The PDK used here is IHP SG13G2 with a modified .lib file: the timing, capacitance and power values were changed, while the .lef, .gds and wire RC files are unchanged. All results below are for the modified .lib, and differ from what the original PDK gives.

==> src/rtl/spi_controller.sv <==
// Mode-0 SPI initiator: one 16-bit write frame {1,addr,data} per start.
// Ports: clk, rst_n, start, addr, data -> busy, done, sclk, copi, ncs.
module spi_controller #(
  parameter int CLK_DIV = 4
) (
  input  logic       clk,
  input  logic       rst_n,
  input  logic       start,
  input  logic [6:0] addr,
  input  logic [7:0] data,
  output logic       busy,
  output logic       done,
  output logic       sclk,
  output logic       copi,
  output logic       ncs
);

  if (CLK_DIV < 2 || CLK_DIV > 255) begin : g_bad_div
    $error("spi_controller: CLK_DIV must be 2..255");
  end

  localparam logic [7:0] LAST = 8'(CLK_DIV - 1);

  typedef enum logic [2:0] {
    IDLE,
    SETUP,
    HIGH,
    LOW,
    GAP
  } state_e;

  state_e      state_q, state_d;
  logic [7:0]  cnt_q, cnt_d;
  logic [3:0]  bit_q, bit_d;
  logic [15:0] sh_q, sh_d;
  logic        busy_q, busy_d;
  logic        done_q, done_d;
  logic        sclk_q, sclk_d;
  logic        copi_q, copi_d;
  logic        ncs_q, ncs_d;
  logic        last;

  assign last = (cnt_q == LAST);

  always_comb begin
    state_d = state_q;
    bit_d   = bit_q;
    sh_d    = sh_q;
    copi_d  = copi_q;
    unique case (state_q)
      IDLE: begin
        if (start) begin
          state_d = SETUP;
          sh_d    = {1'b1, addr, data};
          bit_d   = 4'd15;
          copi_d  = 1'b1;
        end
      end
      SETUP: begin
        if (last) state_d = HIGH;
      end
      HIGH: begin
        if (last) begin
          state_d = LOW;
          sh_d    = {sh_q[14:0], 1'b0};
          copi_d  = (bit_q == 4'd0) ? 1'b0 : sh_q[14];
        end
      end
      LOW: begin
        if (last) begin
          if (bit_q == 4'd0) begin
            state_d = GAP;
          end else begin
            state_d = HIGH;
            bit_d   = bit_q - 4'd1;
          end
        end
      end
      GAP: begin
        if (last) state_d = IDLE;
      end
      default: state_d = IDLE;
    endcase

    // phase counter restarts on every state change
    if (state_d != state_q || state_q == IDLE) begin
      cnt_d = 8'd0;
    end else begin
      cnt_d = cnt_q + 8'd1;
    end

    // pins are registered copies of the next state's values
    ncs_d  = (state_d == IDLE) || (state_d == GAP);
    sclk_d = (state_d == HIGH);
    busy_d = (state_d != IDLE);
    done_d = (state_d == GAP) && (state_q != GAP);
    if (ncs_d) copi_d = 1'b0;
  end

  always_ff @(posedge clk or negedge rst_n) begin
    if (!rst_n) begin
      state_q <= IDLE;
      cnt_q   <= 8'd0;
      bit_q   <= 4'd0;
      sh_q    <= 16'd0;
      busy_q  <= 1'b0;
      done_q  <= 1'b0;
      sclk_q  <= 1'b0;
      copi_q  <= 1'b0;
      ncs_q   <= 1'b1;
    end else begin
      state_q <= state_d;
      cnt_q   <= cnt_d;
      bit_q   <= bit_d;
      sh_q    <= sh_d;
      busy_q  <= busy_d;
      done_q  <= done_d;
      sclk_q  <= sclk_d;
      copi_q  <= copi_d;
      ncs_q   <= ncs_d;
    end
  end

  assign busy = busy_q;
  assign done = done_q;
  assign sclk = sclk_q;
  assign copi = copi_q;
  assign ncs  = ncs_q;

endmodule

==> config.mk <==
export PLATFORM = ihp-sg13g2
export DESIGN_NAME = spi_controller
export DESIGN_NICKNAME = d
export VERILOG_FILES = /design/src/rtl/spi_controller.sv
export SDC_FILE = /design/constraint.sdc
export NUM_CORES = 1
export LEC_CHECK = 0
export CAP_MARGIN = 0
export CORE_MARGIN = 20
export CORE_UTILIZATION = 45
export DETAILED_ROUTE_END_ITERATION = 6
export DONT_BUFFER_PORTS = 1
export GPL_TIMING_DRIVEN = 0
export HOLD_SLACK_MARGIN = 0.15
export LIB_FILES = /design/modified/sg13g2_stdcell_typ_1p20V_25C.lib
export PLACE_DENSITY = 0.66
export SLEW_MARGIN = 20
export SYNTH_ARGS = -nofsm -noshare
export SYNTH_HDL_FRONTEND = slang
export SYNTH_SLANG_ARGS = --single-unit
==> constraint.sdc <==
create_clock -name clk -period 0.9 [get_ports clk]
set_input_delay 0.225 -clock clk [delete_from_list [all_inputs] [get_ports clk]]
set_output_delay 0.225 -clock clk [all_outputs]
set_load 0.02 [all_outputs]
==> ihp-sg13g2_excerpts/config.mk <==
# From ihp-sg13g2/config.mk (excerpt)
# A value set with ?= is a default, which the design's own settings replace.
export DONT_USE_CELLS += \
sg13g2_lgcp_1 \
sg13g2_sighold \
sg13g2_slgcp_1 \
sg13g2_dfrbp_2
export MIN_ROUTING_LAYER    ?= Metal2
export MAX_ROUTING_LAYER    ?= Metal5
==> ihp-sg13g2_excerpts/tech.lef <==
# From ihp-sg13g2/lef/sg13g2_tech.lef (excerpt)
LAYER Metal1
  TYPE ROUTING ;
  DIRECTION HORIZONTAL ;
  PITCH 0.42 ;
  WIDTH 0.16 ;
END Metal1
LAYER Metal2
  TYPE ROUTING ;
  DIRECTION VERTICAL ;
  PITCH 0.48 ;
  WIDTH 0.20 ;
END Metal2
LAYER Metal3
  TYPE ROUTING ;
  DIRECTION HORIZONTAL ;
  PITCH 0.42 ;
  WIDTH 0.20 ;
END Metal3
LAYER Metal4
  TYPE ROUTING ;
  DIRECTION VERTICAL ;
  PITCH 0.48 ;
  WIDTH 0.20 ;
END Metal4
LAYER Metal5
  TYPE ROUTING ;
  DIRECTION HORIZONTAL ;
  PITCH 0.42 ;
  WIDTH 0.20 ;
END Metal5
# From ihp-sg13g2/lef/sg13g2_stdcell.lef (excerpt)
SITE CoreSite
  CLASS CORE ;
  SIZE 0.48 BY 3.78 ;
END CoreSite
==> ihp-sg13g2_excerpts/setRC.tcl <==
# From ihp-sg13g2/setRC.tcl (excerpt)
# Resistance in kohm and capacitance in pF, per um of wire. Final timing uses extracted values instead.
set_layer_rc -layer Metal2 -resistance 2.53519E-03 -capacitance 1.69121E-04
set_layer_rc -layer Metal3 -resistance 1.54329E-03 -capacitance 1.82832E-04
set_layer_rc -layer Metal4 -resistance 6.31424E-04 -capacitance 1.66454E-04
set_layer_rc -layer Metal5 -resistance 6.84051E-04 -capacitance 8.57431E-05
set_wire_rc -signal -resistance 2.07259E-03 -capacitance 1.73072E-04
set_wire_rc -clock -resistance 2.48603E-03 -capacitance 1.44812E-04
==> ihp-sg13g2_excerpts/modified/cells.lib <==
/* modified .lib (not the original values) */
/* Excerpt of the modified library that the flow read. It holds, for a selection of cell families,
   the type with the most total area after synthesis (run 1). It also covers part of the worst setup
   path after synthesis (run 1). Delay tables are given for some arcs of that path, cut to the rows
   and columns near its slews and loads. Where several tables fit an arc's edges, the slowest sets
   its delay; tables that set no delay on this path are left out. The other tables are samples, cut
   to their first index points. Everything else is left out. */
/* /design/modified/sg13g2_stdcell_typ_1p20V_25C.lib (modified) */
library (sg13g2_stdcell_typ_1p20V_25C) {
  delay_model : table_lookup;
  capacitive_load_unit (1,pf);
  leakage_power_unit : "1pW";
  time_unit : "1ns";
  voltage_unit : "1V";
  nom_voltage : 1.2;
  power_lut_template (POWER_7x7ds1) {
    variable_1 : input_transition_time;
    variable_2 : total_output_net_capacitance;
  }
  lu_table_template (TIMING_DELAY_7x7ds1) {
    variable_1 : input_net_transition;
    variable_2 : total_output_net_capacitance;
  }
  power_lut_template (passive_POWER_7x1ds1) {
    variable_1 : input_transition_time;
  }
  cell (sg13g2_a21oi_1) {
    area : 9.072;
    cell_leakage_power : 144.241;
    pin (Y) {
      direction : "output";
      function : "!((A1*A2)+B1)";
      timing () {
        related_pin : "A1";
        timing_sense : negative_unate;
        timing_type : combinational;
        cell_rise (TIMING_DELAY_7x7ds1) {
          index_1 ("0.0186, 0.0966");
          index_2 ("0.001, 0.0234, 0.039");
          values ( \
            "0.0445647, 0.169768, 0.255299", \
            "0.0690154, 0.200604, 0.286538" \
          );
        }
      }
    }
    pin (A1) {
      direction : "input";
      capacitance : 0.00310434;
    }
    pin (A2) {
      direction : "input";
      capacitance : 0.00314097;
    }
    pin (B1) {
      direction : "input";
      capacitance : 0.00296464;
    }
  }
  cell (sg13g2_and4_1) {
    area : 14.5152;
    cell_leakage_power : 246.093;
    pin (X) {
      direction : "output";
      function : "(A*B*C*D)";
      timing () {
        related_pin : "A";
        timing_sense : positive_unate;
        timing_type : combinational;
        cell_rise (TIMING_DELAY_7x7ds1) {
          index_1 ("0.0186, 0.0966, 0.174");
          index_2 ("0.001, 0.0234, 0.039");
          values ( \
            "0.0898886, 0.155354, 0.191352", \
            "0.113649, 0.179656, 0.215591", \
            "0.133056, 0.199787, 0.235961" \
          );
        }
      }
    }
    pin (A) {
      direction : "input";
      capacitance : 0.00253565;
    }
    pin (B) {
      direction : "input";
      capacitance : 0.0026705;
    }
    pin (C) {
      direction : "input";
      capacitance : 0.00266557;
    }
    pin (D) {
      direction : "input";
      capacitance : 0.00267409;
    }
  }
  cell (sg13g2_buf_16) {
    area : 45.36;
    cell_leakage_power : 1981.11;
    pin (X) {
      direction : "output";
      function : "A";
      timing () {
        related_pin : "A";
        timing_sense : positive_unate;
        timing_type : combinational;
        cell_rise (TIMING_DELAY_7x7ds1) {
          index_1 ("0.0186, 0.0966");
          index_2 ("0.001, 0.3744, 0.624");
          values ( \
            "0.0369399, 0.0857617, 0.114842", \
            "0.0617826, 0.111392, 0.140411" \
          );
        }
      }
    }
    pin (A) {
      direction : "input";
      capacitance : 0.0124464;
    }
  }
  cell (sg13g2_buf_4) {
    area : 14.5152;
    pin (X) {
      direction : "output";
      function : "A";
      timing () {
        related_pin : "A";
        timing_sense : positive_unate;
        timing_type : combinational;
        cell_fall (TIMING_DELAY_7x7ds1) {
          index_1 ("0.0186, 0.0966, 0.174");
          index_2 ("0.001, 0.0936");
          values ( \
            "0.0412134, 0.0835864", \
            "0.0658978, 0.108936", \
            "0.0821865, 0.126602" \
          );
        }
      }
    }
    pin (A) {
      direction : "input";
      capacitance : 0.00270257;
    }
  }
  cell (sg13g2_dfrbpq_1) {
    area : 48.9888;
    cell_leakage_power : 883.193;
    pin (Q) {
      direction : "output";
      function : "IQ";
      timing () {
        related_pin : "CLK";
        timing_sense : non_unate;
        timing_type : rising_edge;
        cell_fall (TIMING_DELAY_7x7ds1) {
          index_1 ("0.0186, 0.0966, 0.174");
          index_2 ("0.001, 0.0234");
          values ( \
            "0.137314, 0.186115", \
            "0.170786, 0.219699", \
            "0.193288, 0.242175" \
          );
        }
      }
    }
    pin (CLK) {
      direction : "input";
      capacitance : 0.00252041;
      internal_power () {
        rise_power (passive_POWER_7x1ds1) {
          index_1 ("0.0186, 0.0966, 0.174");
          values ( \
            "0.00894791, 0.00863501, 0.00865639" \
          );
        }
      }
    }
    pin (D) {
      direction : "input";
      capacitance : 0.00129185;
    }
    pin (RESET_B) {
      direction : "input";
      capacitance : 0.00462886;
    }
    ff (IQ,IQN) {
      clear : "RESET_B'";
      clocked_on : "CLK";
      next_state : "D";
    }
  }
  cell (sg13g2_inv_1) {
    area : 5.4432;
    cell_leakage_power : 81.2741;
    pin (Y) {
      direction : "output";
      function : "!(A)";
      timing () {
        related_pin : "A";
        timing_sense : negative_unate;
        timing_type : combinational;
        cell_rise (TIMING_DELAY_7x7ds1) {
          index_1 ("0.0186, 0.0966");
          index_2 ("0.001, 0.0234");
          values ( \
            "0.0187139, 0.0772562", \
            "0.0362484, 0.115915" \
          );
        }
      }
    }
    pin (A) {
      direction : "input";
      capacitance : 0.00306817;
    }
  }
  cell (sg13g2_mux2_1) {
    area : 18.144;
    cell_leakage_power : 268.51;
    pin (X) {
      direction : "output";
      function : "(!S*A0)+(S*A1)";
      timing () {
        related_pin : "S";
        timing_sense : negative_unate;
        timing_type : combinational;
        when : "(A0 * !A1)";
        cell_fall (TIMING_DELAY_7x7ds1) {
          index_1 ("0.0186, 0.0966, 0.174");
          index_2 ("0.001, 0.0234");
          values ( \
            "0.146923, 0.216965", \
            "0.182312, 0.252277", \
            "0.204862, 0.274702" \
          );
        }
      }
      internal_power () {
        related_pin : "S";
        rise_power (POWER_7x7ds1) {
          index_1 ("0.0186, 0.0966");
          index_2 ("0.001, 0.0234, 0.039");
          values ( \
            "0.00971214, 0.0101194, 0.0101488", \
            "0.00961441, 0.010001, 0.0100635" \
          );
        }
      }
    }
    pin (A0) {
      direction : "input";
      capacitance : 0.0020298;
    }
    pin (A1) {
      direction : "input";
      capacitance : 0.00210577;
    }
    pin (S) {
      direction : "input";
      capacitance : 0.00368673;
    }
  }
  cell (sg13g2_nand2_1) {
    area : 7.2576;
    cell_leakage_power : 117.806;
    pin (Y) {
      direction : "output";
      function : "!(A*B)";
    }
    pin (A) {
      direction : "input";
      capacitance : 0.00271277;
    }
    pin (B) {
      direction : "input";
      capacitance : 0.00279943;
    }
  }
  cell (sg13g2_nand4_1) {
    area : 10.8864;
    pin (Y) {
      direction : "output";
      function : "!(A*B*C*D)";
      timing () {
        related_pin : "C";
        timing_sense : negative_unate;
        timing_type : combinational;
        cell_fall (TIMING_DELAY_7x7ds1) {
          index_1 ("0.0186, 0.0966, 0.174");
          index_2 ("0.001, 0.0234");
          values ( \
            "0.0681031, 0.221118", \
            "0.0901624, 0.246908", \
            "0.105576, 0.269326" \
          );
        }
      }
    }
    pin (A) {
      direction : "input";
      capacitance : 0.00269877;
    }
    pin (B) {
      direction : "input";
      capacitance : 0.00282972;
    }
    pin (C) {
      direction : "input";
      capacitance : 0.00284733;
    }
    pin (D) {
      direction : "input";
      capacitance : 0.00281938;
    }
  }
  cell (sg13g2_nor2_1) {
    area : 7.2576;
    cell_leakage_power : 100.337;
    pin (Y) {
      direction : "output";
      function : "!(A+B)";
      internal_power () {
        related_pin : "B";
        rise_power (POWER_7x7ds1) {
          index_1 ("0.0186, 0.0966, 0.174");
          index_2 ("0.001, 0.0234");
          values ( \
            "0.00231879, 0.0027525", \
            "0.0022322, 0.00248956", \
            "0.00239216, 0.0024666" \
          );
        }
      }
    }
    pin (A) {
      direction : "input";
      capacitance : 0.00297987;
    }
    pin (B) {
      direction : "input";
      capacitance : 0.00286068;
    }
  }
  cell (sg13g2_nor4_2) {
    area : 21.7728;
    pin (Y) {
      direction : "output";
      function : "!(A+B+C+D)";
      timing () {
        related_pin : "B";
        timing_sense : negative_unate;
        timing_type : combinational;
        cell_rise (TIMING_DELAY_7x7ds1) {
          index_1 ("0.0186, 0.0966");
          index_2 ("0.001, 0.0468");
          values ( \
            "0.0819295, 0.293531", \
            "0.101464, 0.314089" \
          );
        }
      }
    }
    pin (A) {
      direction : "input";
      capacitance : 0.0056437;
    }
    pin (B) {
      direction : "input";
      capacitance : 0.00560282;
    }
    pin (C) {
      direction : "input";
      capacitance : 0.00555862;
    }
    pin (D) {
      direction : "input";
      capacitance : 0.00542329;
    }
  }
  cell (sg13g2_o21ai_1) {
    area : 9.072;
    cell_leakage_power : 158.3;
    pin (Y) {
      direction : "output";
      function : "!((A1+A2)*B1)";
      timing () {
        related_pin : "A1";
        timing_sense : negative_unate;
        timing_type : combinational;
        cell_rise (TIMING_DELAY_7x7ds1) {
          index_1 ("0.0186, 0.0966");
          index_2 ("0.001, 0.0234, 0.039");
          values ( \
            "0.0614942, 0.205737, 0.304505", \
            "0.0877204, 0.235549, 0.334578" \
          );
        }
      }
    }
    pin (A1) {
      direction : "input";
      capacitance : 0.00316926;
    }
    pin (A2) {
      direction : "input";
      capacitance : 0.00314016;
    }
    pin (B1) {
      direction : "input";
      capacitance : 0.00301705;
    }
  }
  cell (sg13g2_or2_1) {
    area : 9.072;
    cell_leakage_power : 135.576;
    pin (X) {
      direction : "output";
      function : "(A+B)";
      timing () {
        related_pin : "A";
        timing_sense : positive_unate;
        timing_type : combinational;
        cell_rise (TIMING_DELAY_7x7ds1) {
          index_1 ("0.0186, 0.0966");
          index_2 ("0.001, 0.0234, 0.039");
          values ( \
            "0.0518574, 0.112554, 0.152512", \
            "0.086048, 0.147226, 0.187233" \
          );
        }
      }
    }
    pin (A) {
      direction : "input";
      capacitance : 0.00222187;
    }
    pin (B) {
      direction : "input";
      capacitance : 0.00206741;
    }
  }
  cell (sg13g2_xor2_1) {
    area : 14.5152;
    cell_leakage_power : 199.602;
    pin (X) {
      direction : "output";
      function : "(A^B)";
      timing () {
        related_pin : "A";
        timing_sense : non_unate;
        timing_type : combinational;
        cell_rise (TIMING_DELAY_7x7ds1) {
          index_1 ("0.0186, 0.0966, 0.174");
          index_2 ("0.001, 0.0234, 0.039");
          values ( \
            "0.0675351, 0.219267, 0.323188", \
            "0.100441, 0.257332, 0.361591", \
            "0.120577, 0.289374, 0.394506" \
          );
        }
      }
    }
    pin (A) {
      direction : "input";
      capacitance : 0.00413659;
    }
    pin (B) {
      direction : "input";
      capacitance : 0.00369764;
    }
  }
}
(results with the modified .lib)
# --- Cells and area after synthesis (run 1), for the excerpt's cell types ---
synth_cells_by_type:
  columns: ["cell", "count", "area_um2"]
  rows:
  - ["dfrbpq_1", 35, 1714.6]
  - ["mux2_1", 30, 544.3]
  - ["nor2_1", 15, 108.9]
  - ["nand2_1", 10, 72.6]
  - ["xor2_1", 5, 72.6]
  - ["o21ai_1", 6, 54.4]
  - ["a21oi_1", 5, 45.4]
  - ["buf_16", 1, 45.4]
  - ["buf_4", 3, 43.5]
  - ["inv_1", 8, 43.5]
  - ["nand4_1", 3, 32.7]
  - ["and4_1", 2, 29.0]
  - ["or2_1", 3, 27.2]
  - ["nor4_2", 1, 21.8]
  - ["other types (14)", 33, 333.8]
  - ["all cells", 160, 3189.6]

# --- Cell delays on the worst setup path before layout (run 1) ---
# OpenSTA, ideal clock, no wires.
synth_path_start:
  kind: "register to register"
  launch_clk_at_ns: 0.0000
synth_arcs:
  columns: ["cell", "arc", "edges", "input_slew_ns", "fanout", "load_cap_pF", "arc_delay_ns"]
  rows:
  - ["dfrbpq_1", "CLK to Q", "rise to fall", 0.0000, 3, 0.0124, 0.1541]
  - ["nor4_2", "B to Y", "fall to rise", 0.0419, 2, 0.0057, 0.1093]
  - ["nand4_1", "C to Y", "rise to fall", 0.0862, 1, 0.0026, 0.0983]
  - ["buf_4", "A to X", "fall to fall", 0.0645, 8, 0.0234, 0.0661]
  - ["o21ai_1", "A1 to Y", "fall to rise", 0.0225, 1, 0.0028, 0.0745]
  - ["buf_4", "A to X", "rise to rise", 0.0680, 6, 0.0313, 0.0807]
  - ["buf_16", "A to X", "rise to rise", 0.0326, 10, 0.0368, 0.0461]
  - ["mux2_1", "S to X", "rise to fall", 0.0157, 1, 0.0013, 0.1465]
synth_path_end:
  arrival_ns: 0.7757
  required_ns: 0.7912
  setup_slack_ns: 0.0155

(results with the modified .lib)
==> results.yml, run 1 <==
status:
  status: "finished, violations left"
  violations: "setup timing"
detailed_routing:
  drt_wl_total_mm: 5.124
  num_vias: 1225
  wl_metal2_mm: 2.794
  firstDrtPassIters: 4
  drtIter0Drc: 88
  dr_wl_metal3_mm: 2.163
  wl_per_cell_um: 26.97
  via_per_inst: 6.447
  metal4_length_um: 166
  drc_errors: 0
  antenna_left: 0
worst_setup_path:
  r2r-start: "cnt_q[5]$_DFF_PN0_"
  start_kind: "flop"
  ff2ff_path_depth: 8
  end_kind: "flop"
  timing.rr.end: "sh_q[4]$_DFFE_PN0P_"
  r2r_setup_slack_ns: -0.04
  critical_path.max_fanout: 8
  arrival_ns: 0.96
  crit_required_ns: 0.92
  crit_type: "reg -> reg"
floorplanning:
  rows: 21
  die_w_um: 124.2
  io_pins: 23
  dieArea_um2: 15420
  floorplan.initialDensity_pct: 47.84
  core-area_um2: 6668
  die_h_um: 124.2
  nWellTaps: 0
timing:
  worst_pin_slew_ns: 0.1383
  tns_ns: -0.3465
  fin_worst_skew_ns: 0.002624
  fmax_ghz: 1.066
  setup_viol: 13
  finalHoldViolCount: 0
  rsz0062_at_grt: "true"
  post-route-min-period_ns: 0.9379
  drv_slew: 0
  setup_ws_ns: -0.03789
  finalCritPeriodShare_pct: 104.2
  drv_fanout: 0
  slew_headroom_pct: 94.48
clock_tree:
  clk_latency_ns: 0.13
  cts_tree: "built"
  cts-root-buf: "buf_4"
  cts.path.max_buffers: 2
  postCtsHoldBufs: 0
  cts_buffers: 9
  clk_pin_slew_ns: 0.03
  h-tree-depth: 3
  cts_sinks: 35
pwr:
  power.density_nw_per_um2: 675.2
  clockPowerShare_pct: 30.5
  total_power_mw: 2.443
  p_sw_mw: 0.3469
  p_seq_share_pct: 68.7
  switching_share_pct: 14.20
  p_leak_nw: 230.0
  ir_drop_mv: 3.261
  pwr-share-comb_pct: 0.8
  internal_power_mw: 2.096
grt:
  grt_max_degree: 36
  grt_overflow: 0
  grt_pass1_wl_mm: 8.157
  grt_pass1_vias: 1295
  grtUsageTotal_pct: 4.801
  grt_antenna_before_repair: 0
final_layout:
  syn_to_final_growth_pct: 13.42
  diodes: 0
  multi_input_area_um2: 1301
  drive_above_1_share_pct: 19.47
  design_area_um2: 3618
  layout.nets: 205
  regArea_um2: 1720
  fill_cells: 357
place:
  gp_congestion: 0.4936
  post-place-ws_ns: -0.2356
  placed_cell_area_um2: 3211
  port_buffers: 0
  hpwl_mm: 3.413
synthesis:
  yosys-top-cells-area: "dfrbpq_1, mux2_1, nor2_1"
  ys_ff_latch: 35
  synth_cell_types: 28
  yosysTopAreaCell: "dfrbpq_1"
  yosysSeqAreaShare_pct: 53.76
  ys_warn_count: 1
  netlist_area_um2: 3190
  synth_nets: 178
  synth_top_area_share_pct: 53.76
  synth_cells: 160
  avgSynthCellArea_um2: 19.94
job:
  maxCapViolCount: 0
min_path:
  hold_path_class: "in -> async"
-- layout by cell type, fill, tap and decap left out, types with 4 or more instances in the layout --
master     n
a21oi_1    5
mux2_1    30
nor2_1    14
o21ai_1    6
buf_2      4
nand2_1   10
buf_1     12
nand3_1    8
buf_4     20
dfrbpq_1  32
xor2_1     5
inv_1      7
-- routing by layer --
| layer | global-route usage [%] | share of wire, % | vias up |
|---|---|---|---|
| Metal2 | 12.31 | 55 | 555 |
| Metal1 | - | - | 633 |
| Metal4 | 0.09074 | 3.2 | 0 |
| Metal3 | 7.425 | 42 | 37 |
| Metal5 | 0 | 0 | - |
-- sequential cells by signal, indices dropped and copies added, names as in the netlist --
register	cells
copi	1
cnt_q	8
busy	1
ncs	1
state_q	3
bit_q	4
sh_q	15
done	1
sclk	1
-- stage by stage --
stage / util (%) / hold WS [ns] / std cells
floorplan: - / 0.2421 / 160
global placement: 47.84 / 0.2517 / 160
detailed placement: 48.16 / 0.2611 / 163
CTS: 53.71 / 0.1849 / 188
global route: 54.26 / 0.1813 / 190
finish: 54.26 / 0.1804 / 190
-- power by group through the flow --
stage,Combinational (mW),Clock [mW],Sequential (mW)
2_1_floorplan,0.0176,0,1.69
3_3_place_gp,0.0188,0,1.69
3_5_place_dp,0.0188,0,1.69
4_1_cts,0.0191,0.769,1.68
5_1_grt,0.0207,0.824,1.68
6_report,0.0194,0.745,1.68
-- layout make-up --
type / count / area share, %
plain buffers: 10 / 4.313
clock buffers: 14 / 5.617
inverters: 8 / 1.254
multi-input cells: 107 / 35.96
flip-flops and latches: 35 / 47.54
repair buffers: 16 / 5.316
-- how the worst max path moves through the flow --
stage / cells past startpoint / slack (ns) / endpoint / start
2_1_floorplan: 7 / 0.02 / sh_q[10]$_DFFE_PN0P_ / cnt_q[6]$_DFF_PN0_
3_3_place_gp: 7 / -0.06 / sh_q[10]$_DFFE_PN0P_ / cnt_q[6]$_DFF_PN0_
3_5_place_dp: 9 / -0.24 / sh_q[4]$_DFFE_PN0P_ / state_q[2]$_DFF_PN0_
4_1_cts: 8 / -0.03 / sh_q[4]$_DFFE_PN0P_ / cnt_q[5]$_DFF_PN0_
5_1_grt: 8 / -0.09 / sh_q[4]$_DFFE_PN0P_ / cnt_q[5]$_DFF_PN0_
6_report: 8 / -0.04 / sh_q[4]$_DFFE_PN0P_ / cnt_q[5]$_DFF_PN0_
-- critical path, stage by stage (launching register included) --
cell	delay [ns]
dfrbpq_2	0.16
nor4_2	0.11
nand4_1	0.10
buf_4	0.06
o21ai_1	0.07
buf_4	0.07
buf_16	0.04
buf_16	0.04
mux2_1	0.17
-- synth_stat cells, drive strengths merged --
library cell,instances
a21o,1
a21oi,5
a221oi,1
a22oi,2
and2,3
and4,2
buf,10
dfrbpq,35
inv,8
mux2,30
nand2,11
nand2b,3
nand3,8
nand4,3
nor2,15
nor2b,1
nor3,3
nor4,2
o21ai,6
or2,3
or4,1
xnor2,2
xor2,5
-- what timing repair did --
action	in CTS	in global routing
gates resized for setup	15	5
setup buffers	11	5
pin swaps	3	2
endpoints found under the setup margin	16	21
-- logic make-up after synthesis --
group,synth area share (%)
simple gates,15.53
flops,53.76
mux,17.07
buf+inv,5.802
compound gates,4.662
xor+xnor,3.186
No activity file was read; power rests on OpenSTA's default activity.
==> run 2, diff against run 1 <==
CTS_CLUSTER_SIZE = 4   (was not set)
PLACE_DENSITY = 0.67   (was 0.66)
(results with the modified .lib)
==> run 2 against run 1 <==
The run still ends with setup timing unresolved; clock skew is essentially flat; final cell count shrank 2.1%; clock power shrank 0.8%; non-clock buffer count shrank 4; core utilization shrank 0.54 points; register-to-register slack lost 0.04 ns; first-iteration DRC count shrank 57%; setup slack lost 0.042 ns; sequential cell count is the same; wire length shrank 3.0%; hold slack lost 0.00081 ns; critical path type unchanged; largest cell class unchanged; highest routed layer unchanged.
==> results.yml, run 2 (synthesis gave the netlist of run 1 again) <==
detailed_routing:
  num_vias: 1179
  drt_wl_total_mm: 4.969
  metal4_length_um: 43
  drc_errors: 0
  wl_metal2_mm: 2.842
  via_per_inst: 6.339
  dr_wl_metal3_mm: 2.083
  antenna_left: 0
  wl_per_cell_um: 26.72
  drtIter0Drc: 38
  firstDrtPassIters: 4
timing:
  slew_headroom_pct: 91.82
  worst_pin_slew_ns: 0.2050
  post-route-min-period_ns: 0.9797
  finalHoldViolCount: 0
  drv_fanout: 0
  fmax_ghz: 1.021
  fin_worst_skew_ns: 0.002314
  finalCritPeriodShare_pct: 108.9
  rsz0062_at_grt: "true"
  setup_ws_ns: -0.07966
  drv_slew: 0
  setup_viol: 16
  tns_ns: -0.9568
place:
  port_buffers: 0
  place_inst: 163
  gp_congestion: 0.4929
  placed_cell_area_um2: 3211
  post-place-ws_ns: -0.2381
  hpwl_mm: 3.327
final_layout:
  regArea_um2: 1720
  regMostFlops: "sh_q"
  final_cell_mix: "dfrbpq_1, mux2_1, buf_4"
  diodes: 0
  top_regs: "sh_q (15), cnt_q (8), bit_q (4)"
  design_area_um2: 3582
  mostFrequentLayoutCell: "dfrbpq_1"
  drive_above_1_share_pct: 19.89
  syn_to_final_growth_pct: 12.29
  fill_cells: 369
  stdcell_count: 186
  layout.nets: 201
  multi_input_area_um2: 1308
  largest_reg_flops: 15
clock_tree:
  clk_pin_slew_ns: 0.03
  cts_sinks: 35
  h-tree-depth: 3
  cts-root-buf: "buf_4"
  clk_latency_ns: 0.13
  cts_buffers: 9
  cts.path.max_buffers: 2
  cts_tree: "built"
floorplanning:
  floorplan.initialDensity_pct: 47.84
  io_pins: 23
  nWellTaps: 0
  die_h_um: 124.2
  core-area_um2: 6668
  dieArea_um2: 15420
  die_w_um: 124.2
  rows: 21
grt:
  grtUsageTotal_pct: 4.749
  grt_pass1_wl_mm: 7.999
  grt_pass1_vias: 1278
  grt_antenna_before_repair: 0
  grt_overflow: 0
  grt_max_degree: 36
worst_setup_path:
  crit_start: "cnt_q[7]$_DFF_PN0_"
  start_kind: "flop"
  crit_type: "reg -> reg"
  end_kind: "flop"
  crit_required_ns: 0.92
  critical_path.max_fanout: 8
  arrival_ns: 1.00
  r2r-start: "cnt_q[7]$_DFF_PN0_"
pwr:
  p_leak_nw: 229.9
  power.density_nw_per_um2: 680.4
  ir_drop_mv: 4.185
job:
  maxCapViolCount: 0
status:
  status: "finished, violations left"
  violations: "setup timing"
min_path:
  hold_path_class: "in -> async"
-- run 2: cell count changes in the layout (fill, tap and decap cells not counted), sizes merged --
cell	previous run	this run
buf	40	36
-- run 2: what timing repair did --
item                       CTS  global route
hold buffers                 0             0
gates resized for setup     12             6
pin swaps                    3             4
gates cloned                 0             0
setup buffers                7             2
setup endpoints to repair   16            23
-- run 2: stage by stage --
stage | power [mW] | hold WS [ns] | util, %
6_report | 2.437 | 0.1796 | 53.71
5_1_grt | 2.523 | 0.1725 | 53.71
4_1_cts | 2.463 | 0.1846 | 52.90
3_5_place_dp | 1.709 | 0.2656 | 48.16
3_3_place_gp | 1.709 | 0.2515 | 47.84
2_1_floorplan | 1.708 | 0.2421 | -
-- run 2: layout make-up --
class / count / share of cell area [%]
multi-input cells: 107 / 36.52
repair buffers: 12 / 4.458
inverters: 8 / 1.216
plain buffers: 10 / 4.103
clock buffers: 14 / 5.674
flip-flops and latches: 35 / 48.02
-- run 2: path summary, 6_finish.rpt --
kind                                   endpoint  slack [ns]  cells past startpoint
max                        sh_q[10]$_DFFE_PN0P_       -0.08                      8
min                         sh_q[9]$_DFFE_PN0P_        0.18                      0
max reg2reg                sh_q[10]$_DFFE_PN0P_       -0.08                      8
min reg2reg                  cnt_q[0]$_DFF_PN0_        0.27                      2
max in group asynchronous        busy$_DFF_PN0_        0.69                      0
min in group clk            sh_q[0]$_DFFE_PN0P_        0.19                      2
-- run 2: power breakdown --
part	switching [mW]	internal (mW)	total, mW
combinational	0.00395	0.0149	0.0189
sequential	0	1.68	1.68
clock	0.337	0.402	0.739
-- run 2: critical path, cell delays in order, from the launching register on --
cell,delay (ns)
dfrbpq_2,0.16
nor4_2,0.12
nand4_1,0.12
buf_4,0.07
o21ai_1,0.08
buf_4,0.08
buf_16,0.04
buf_16,0.04
mux2_1,0.16
-- run 2: layer usage --
layer / vias to the layer above / part of all wire, % / GRT usage [%]
Metal3: 13 / 42 / 6.945
Metal1: 627 / - / -
Metal5: - / 0 / 0
Metal4: 0 / 0.87 / 0
Metal2: 539 / 57 / 12.79
==> run 3, diff against run 2 <==
SKIP_CTS_REPAIR_TIMING = 1   (was not set)
(results with the modified .lib)
==> run 3 against run 2 <==
The run still ends with setup timing unresolved; total power hardly changed; count of clock-buffer cells in the layout did not move; sequential cell count stayed put; fmax increased by 1.2%; register-to-register slack hardly changed; via count fell by 0.42%; final cell count rose by 2.7%; largest cell class unchanged.
==> results.yml, run 3 (synthesis gave the netlist of run 1 again) <==
status:
  status: "finished, violations left"
  violations: "setup timing"
clock_tree:
  cts_buffers: 9
  cts_sinks: 35
  clk_pin_slew_ns: 0.03
  cts_tree: "built"
  clk_latency_ns: 0.13
  h-tree-depth: 3
  cts.path.max_buffers: 2
  cts-root-buf: "buf_4"
detailed_routing:
  drt_wl_total_mm: 4.895
  drtIter0Drc: 42
  wl_per_cell_um: 25.63
  antenna_left: 0
  num_vias: 1174
  via_per_inst: 6.147
  drc_errors: 0
  firstDrtPassIters: 4
timing:
  rsz0062_at_grt: "true"
  post-route-min-period_ns: 0.9683
  setup_viol: 14
  finalCritPeriodShare_pct: 107.6
  tns_ns: -0.7528
  slew_headroom_pct: 91.86
  setup_ws_ns: -0.06833
  drv_fanout: 0
  fin_worst_skew_ns: 0.002705
  fin_hold_ws_ns: 0.1794
  finalHoldViolCount: 0
  drv_slew: 0
  worst_pin_slew_ns: 0.2041
  fmax_ghz: 1.033
final_layout:
  layout.nets: 206
  syn_to_final_growth_pct: 12.51
  fill_cells: 368
  top_regs: "sh_q (15), cnt_q (8), bit_q (4)"
  final_cell_mix: "dfrbpq_1, mux2_1, buf_4"
  diodes: 0
  regArea_um2: 1716
  drive_above_1_share_pct: 18.32
  stdcell_count: 191
  regMostFlops: "sh_q"
  design_area_um2: 3589
  largest_reg_flops: 15
  mostFrequentLayoutCell: "dfrbpq_1"
  multi_input_area_um2: 1310
pwr:
  p_leak_nw: 228.7
  ir_drop_mv: 5.644
  total_power_mw: 2.438
  power.density_nw_per_um2: 679.3
floorplanning:
  nWellTaps: 0
  rows: 21
  die_w_um: 124.2
  dieArea_um2: 15420
  io_pins: 23
  core-area_um2: 6668
  die_h_um: 124.2
  floorplan.initialDensity_pct: 47.84
grt:
  grtUsagemetal4_pct: 0
  grt_overflow: 0
  grt_max_degree: 36
  grt_antenna_before_repair: 0
  grtUsageTotal_pct: 4.566
  grt_use_metal2_pct: 12.10
  busiest_layer: "Metal2"
  grt_util_metal3_pct: 6.831
  grt_pass1_vias: 1247
  grt_pass1_wl_mm: 7.689
place:
  placed_cell_area_um2: 3211
  gp_congestion: 0.4929
  place_inst: 163
  hpwl_mm: 3.327
  port_buffers: 0
worst_setup_path:
  end_kind: "flop"
  start_kind: "flop"
  critPathMaxStageDelay_ns: 0.16
  crit_top_cell: "buf_4"
  crit_type: "reg -> reg"
  critical_path.max_fanout: 5
  crit_slowest_cell: "dfrbpq_1"
  crit_required_ns: 0.93
  r2r_setup_slack_ns: -0.07
  crit_chain: "nor4_2 -> nand4_1 -> buf_4 -> o21ai_1 -> buf_4 -> buf_16 -> buf_2 -> mux2_1"
  arrival_ns: 1.00
min_path:
  hold_path_class: "in -> async"
job:
  maxCapViolCount: 0
-- run 3: worst paths after layout --
path | from | endpoint | cells past startpoint
setup / recovery | cnt_q[7]$_DFF_PN0_ | sh_q[2]$_DFFE_PN0P_ | 8
hold / removal | rst_n | sh_q[12]$_DFFE_PN0P_ | 0
setup reg to reg | cnt_q[7]$_DFF_PN0_ | sh_q[2]$_DFFE_PN0P_ | 8
hold reg to reg | cnt_q[0]$_DFF_PN0_ | cnt_q[0]$_DFF_PN0_ | 2
max in group asynchronous | rst_n | busy$_DFF_PN0_ | 0
min in group clk | data[0] | sh_q[0]$_DFFE_PN0P_ | 2
-- run 3: power breakdown --
group	total, mW	switching, mW	internal [mW]
Combinational	0.0191	0.00412	0.0149
Clock	0.740	0.338	0.402
Sequential	1.68	0	1.68
-- run 3: worst max-delay path, delay by kind of cell (launching register included) --
family                 cells  cell delay (ns)
buffers and inverters      4             0.23
muxes                      1             0.16
AOI/OAI and AO/OA          1             0.08
and+or+nand+nor            2             0.23
DFF                        1             0.16
-- run 3: layout make-up --
type,count,area share [%]
Multi-Input combinational cell,107,36.50
Clock buffer,14,5.662
Inverter,8,1.213
Timing Repair Buffer,17,4.702
Buffer,10,4.095
Sequential cell,35,47.83
-- run 3: metal layers --
metal   wire length [um]  share of wire, %  vias to the layer above
Metal1                 -                 -                      638
Metal2              2815                58                      528
Metal3              2031                41                        8
Metal4                48              0.98                        0
Metal5                 0                 0                        -
-- run 3: through the flow --
| step | util (%) | worst slack (ns) |
|---|---|---|
| after floorplan | - | 0.01550 |
| after global placement | 47.84 | -0.05178 |
| after detailed placement | 48.16 | -0.2381 |
| after CTS | 51.21 | -0.2493 |
| after global routing | 53.82 | -0.1376 |
| final | 53.82 | -0.06833 |
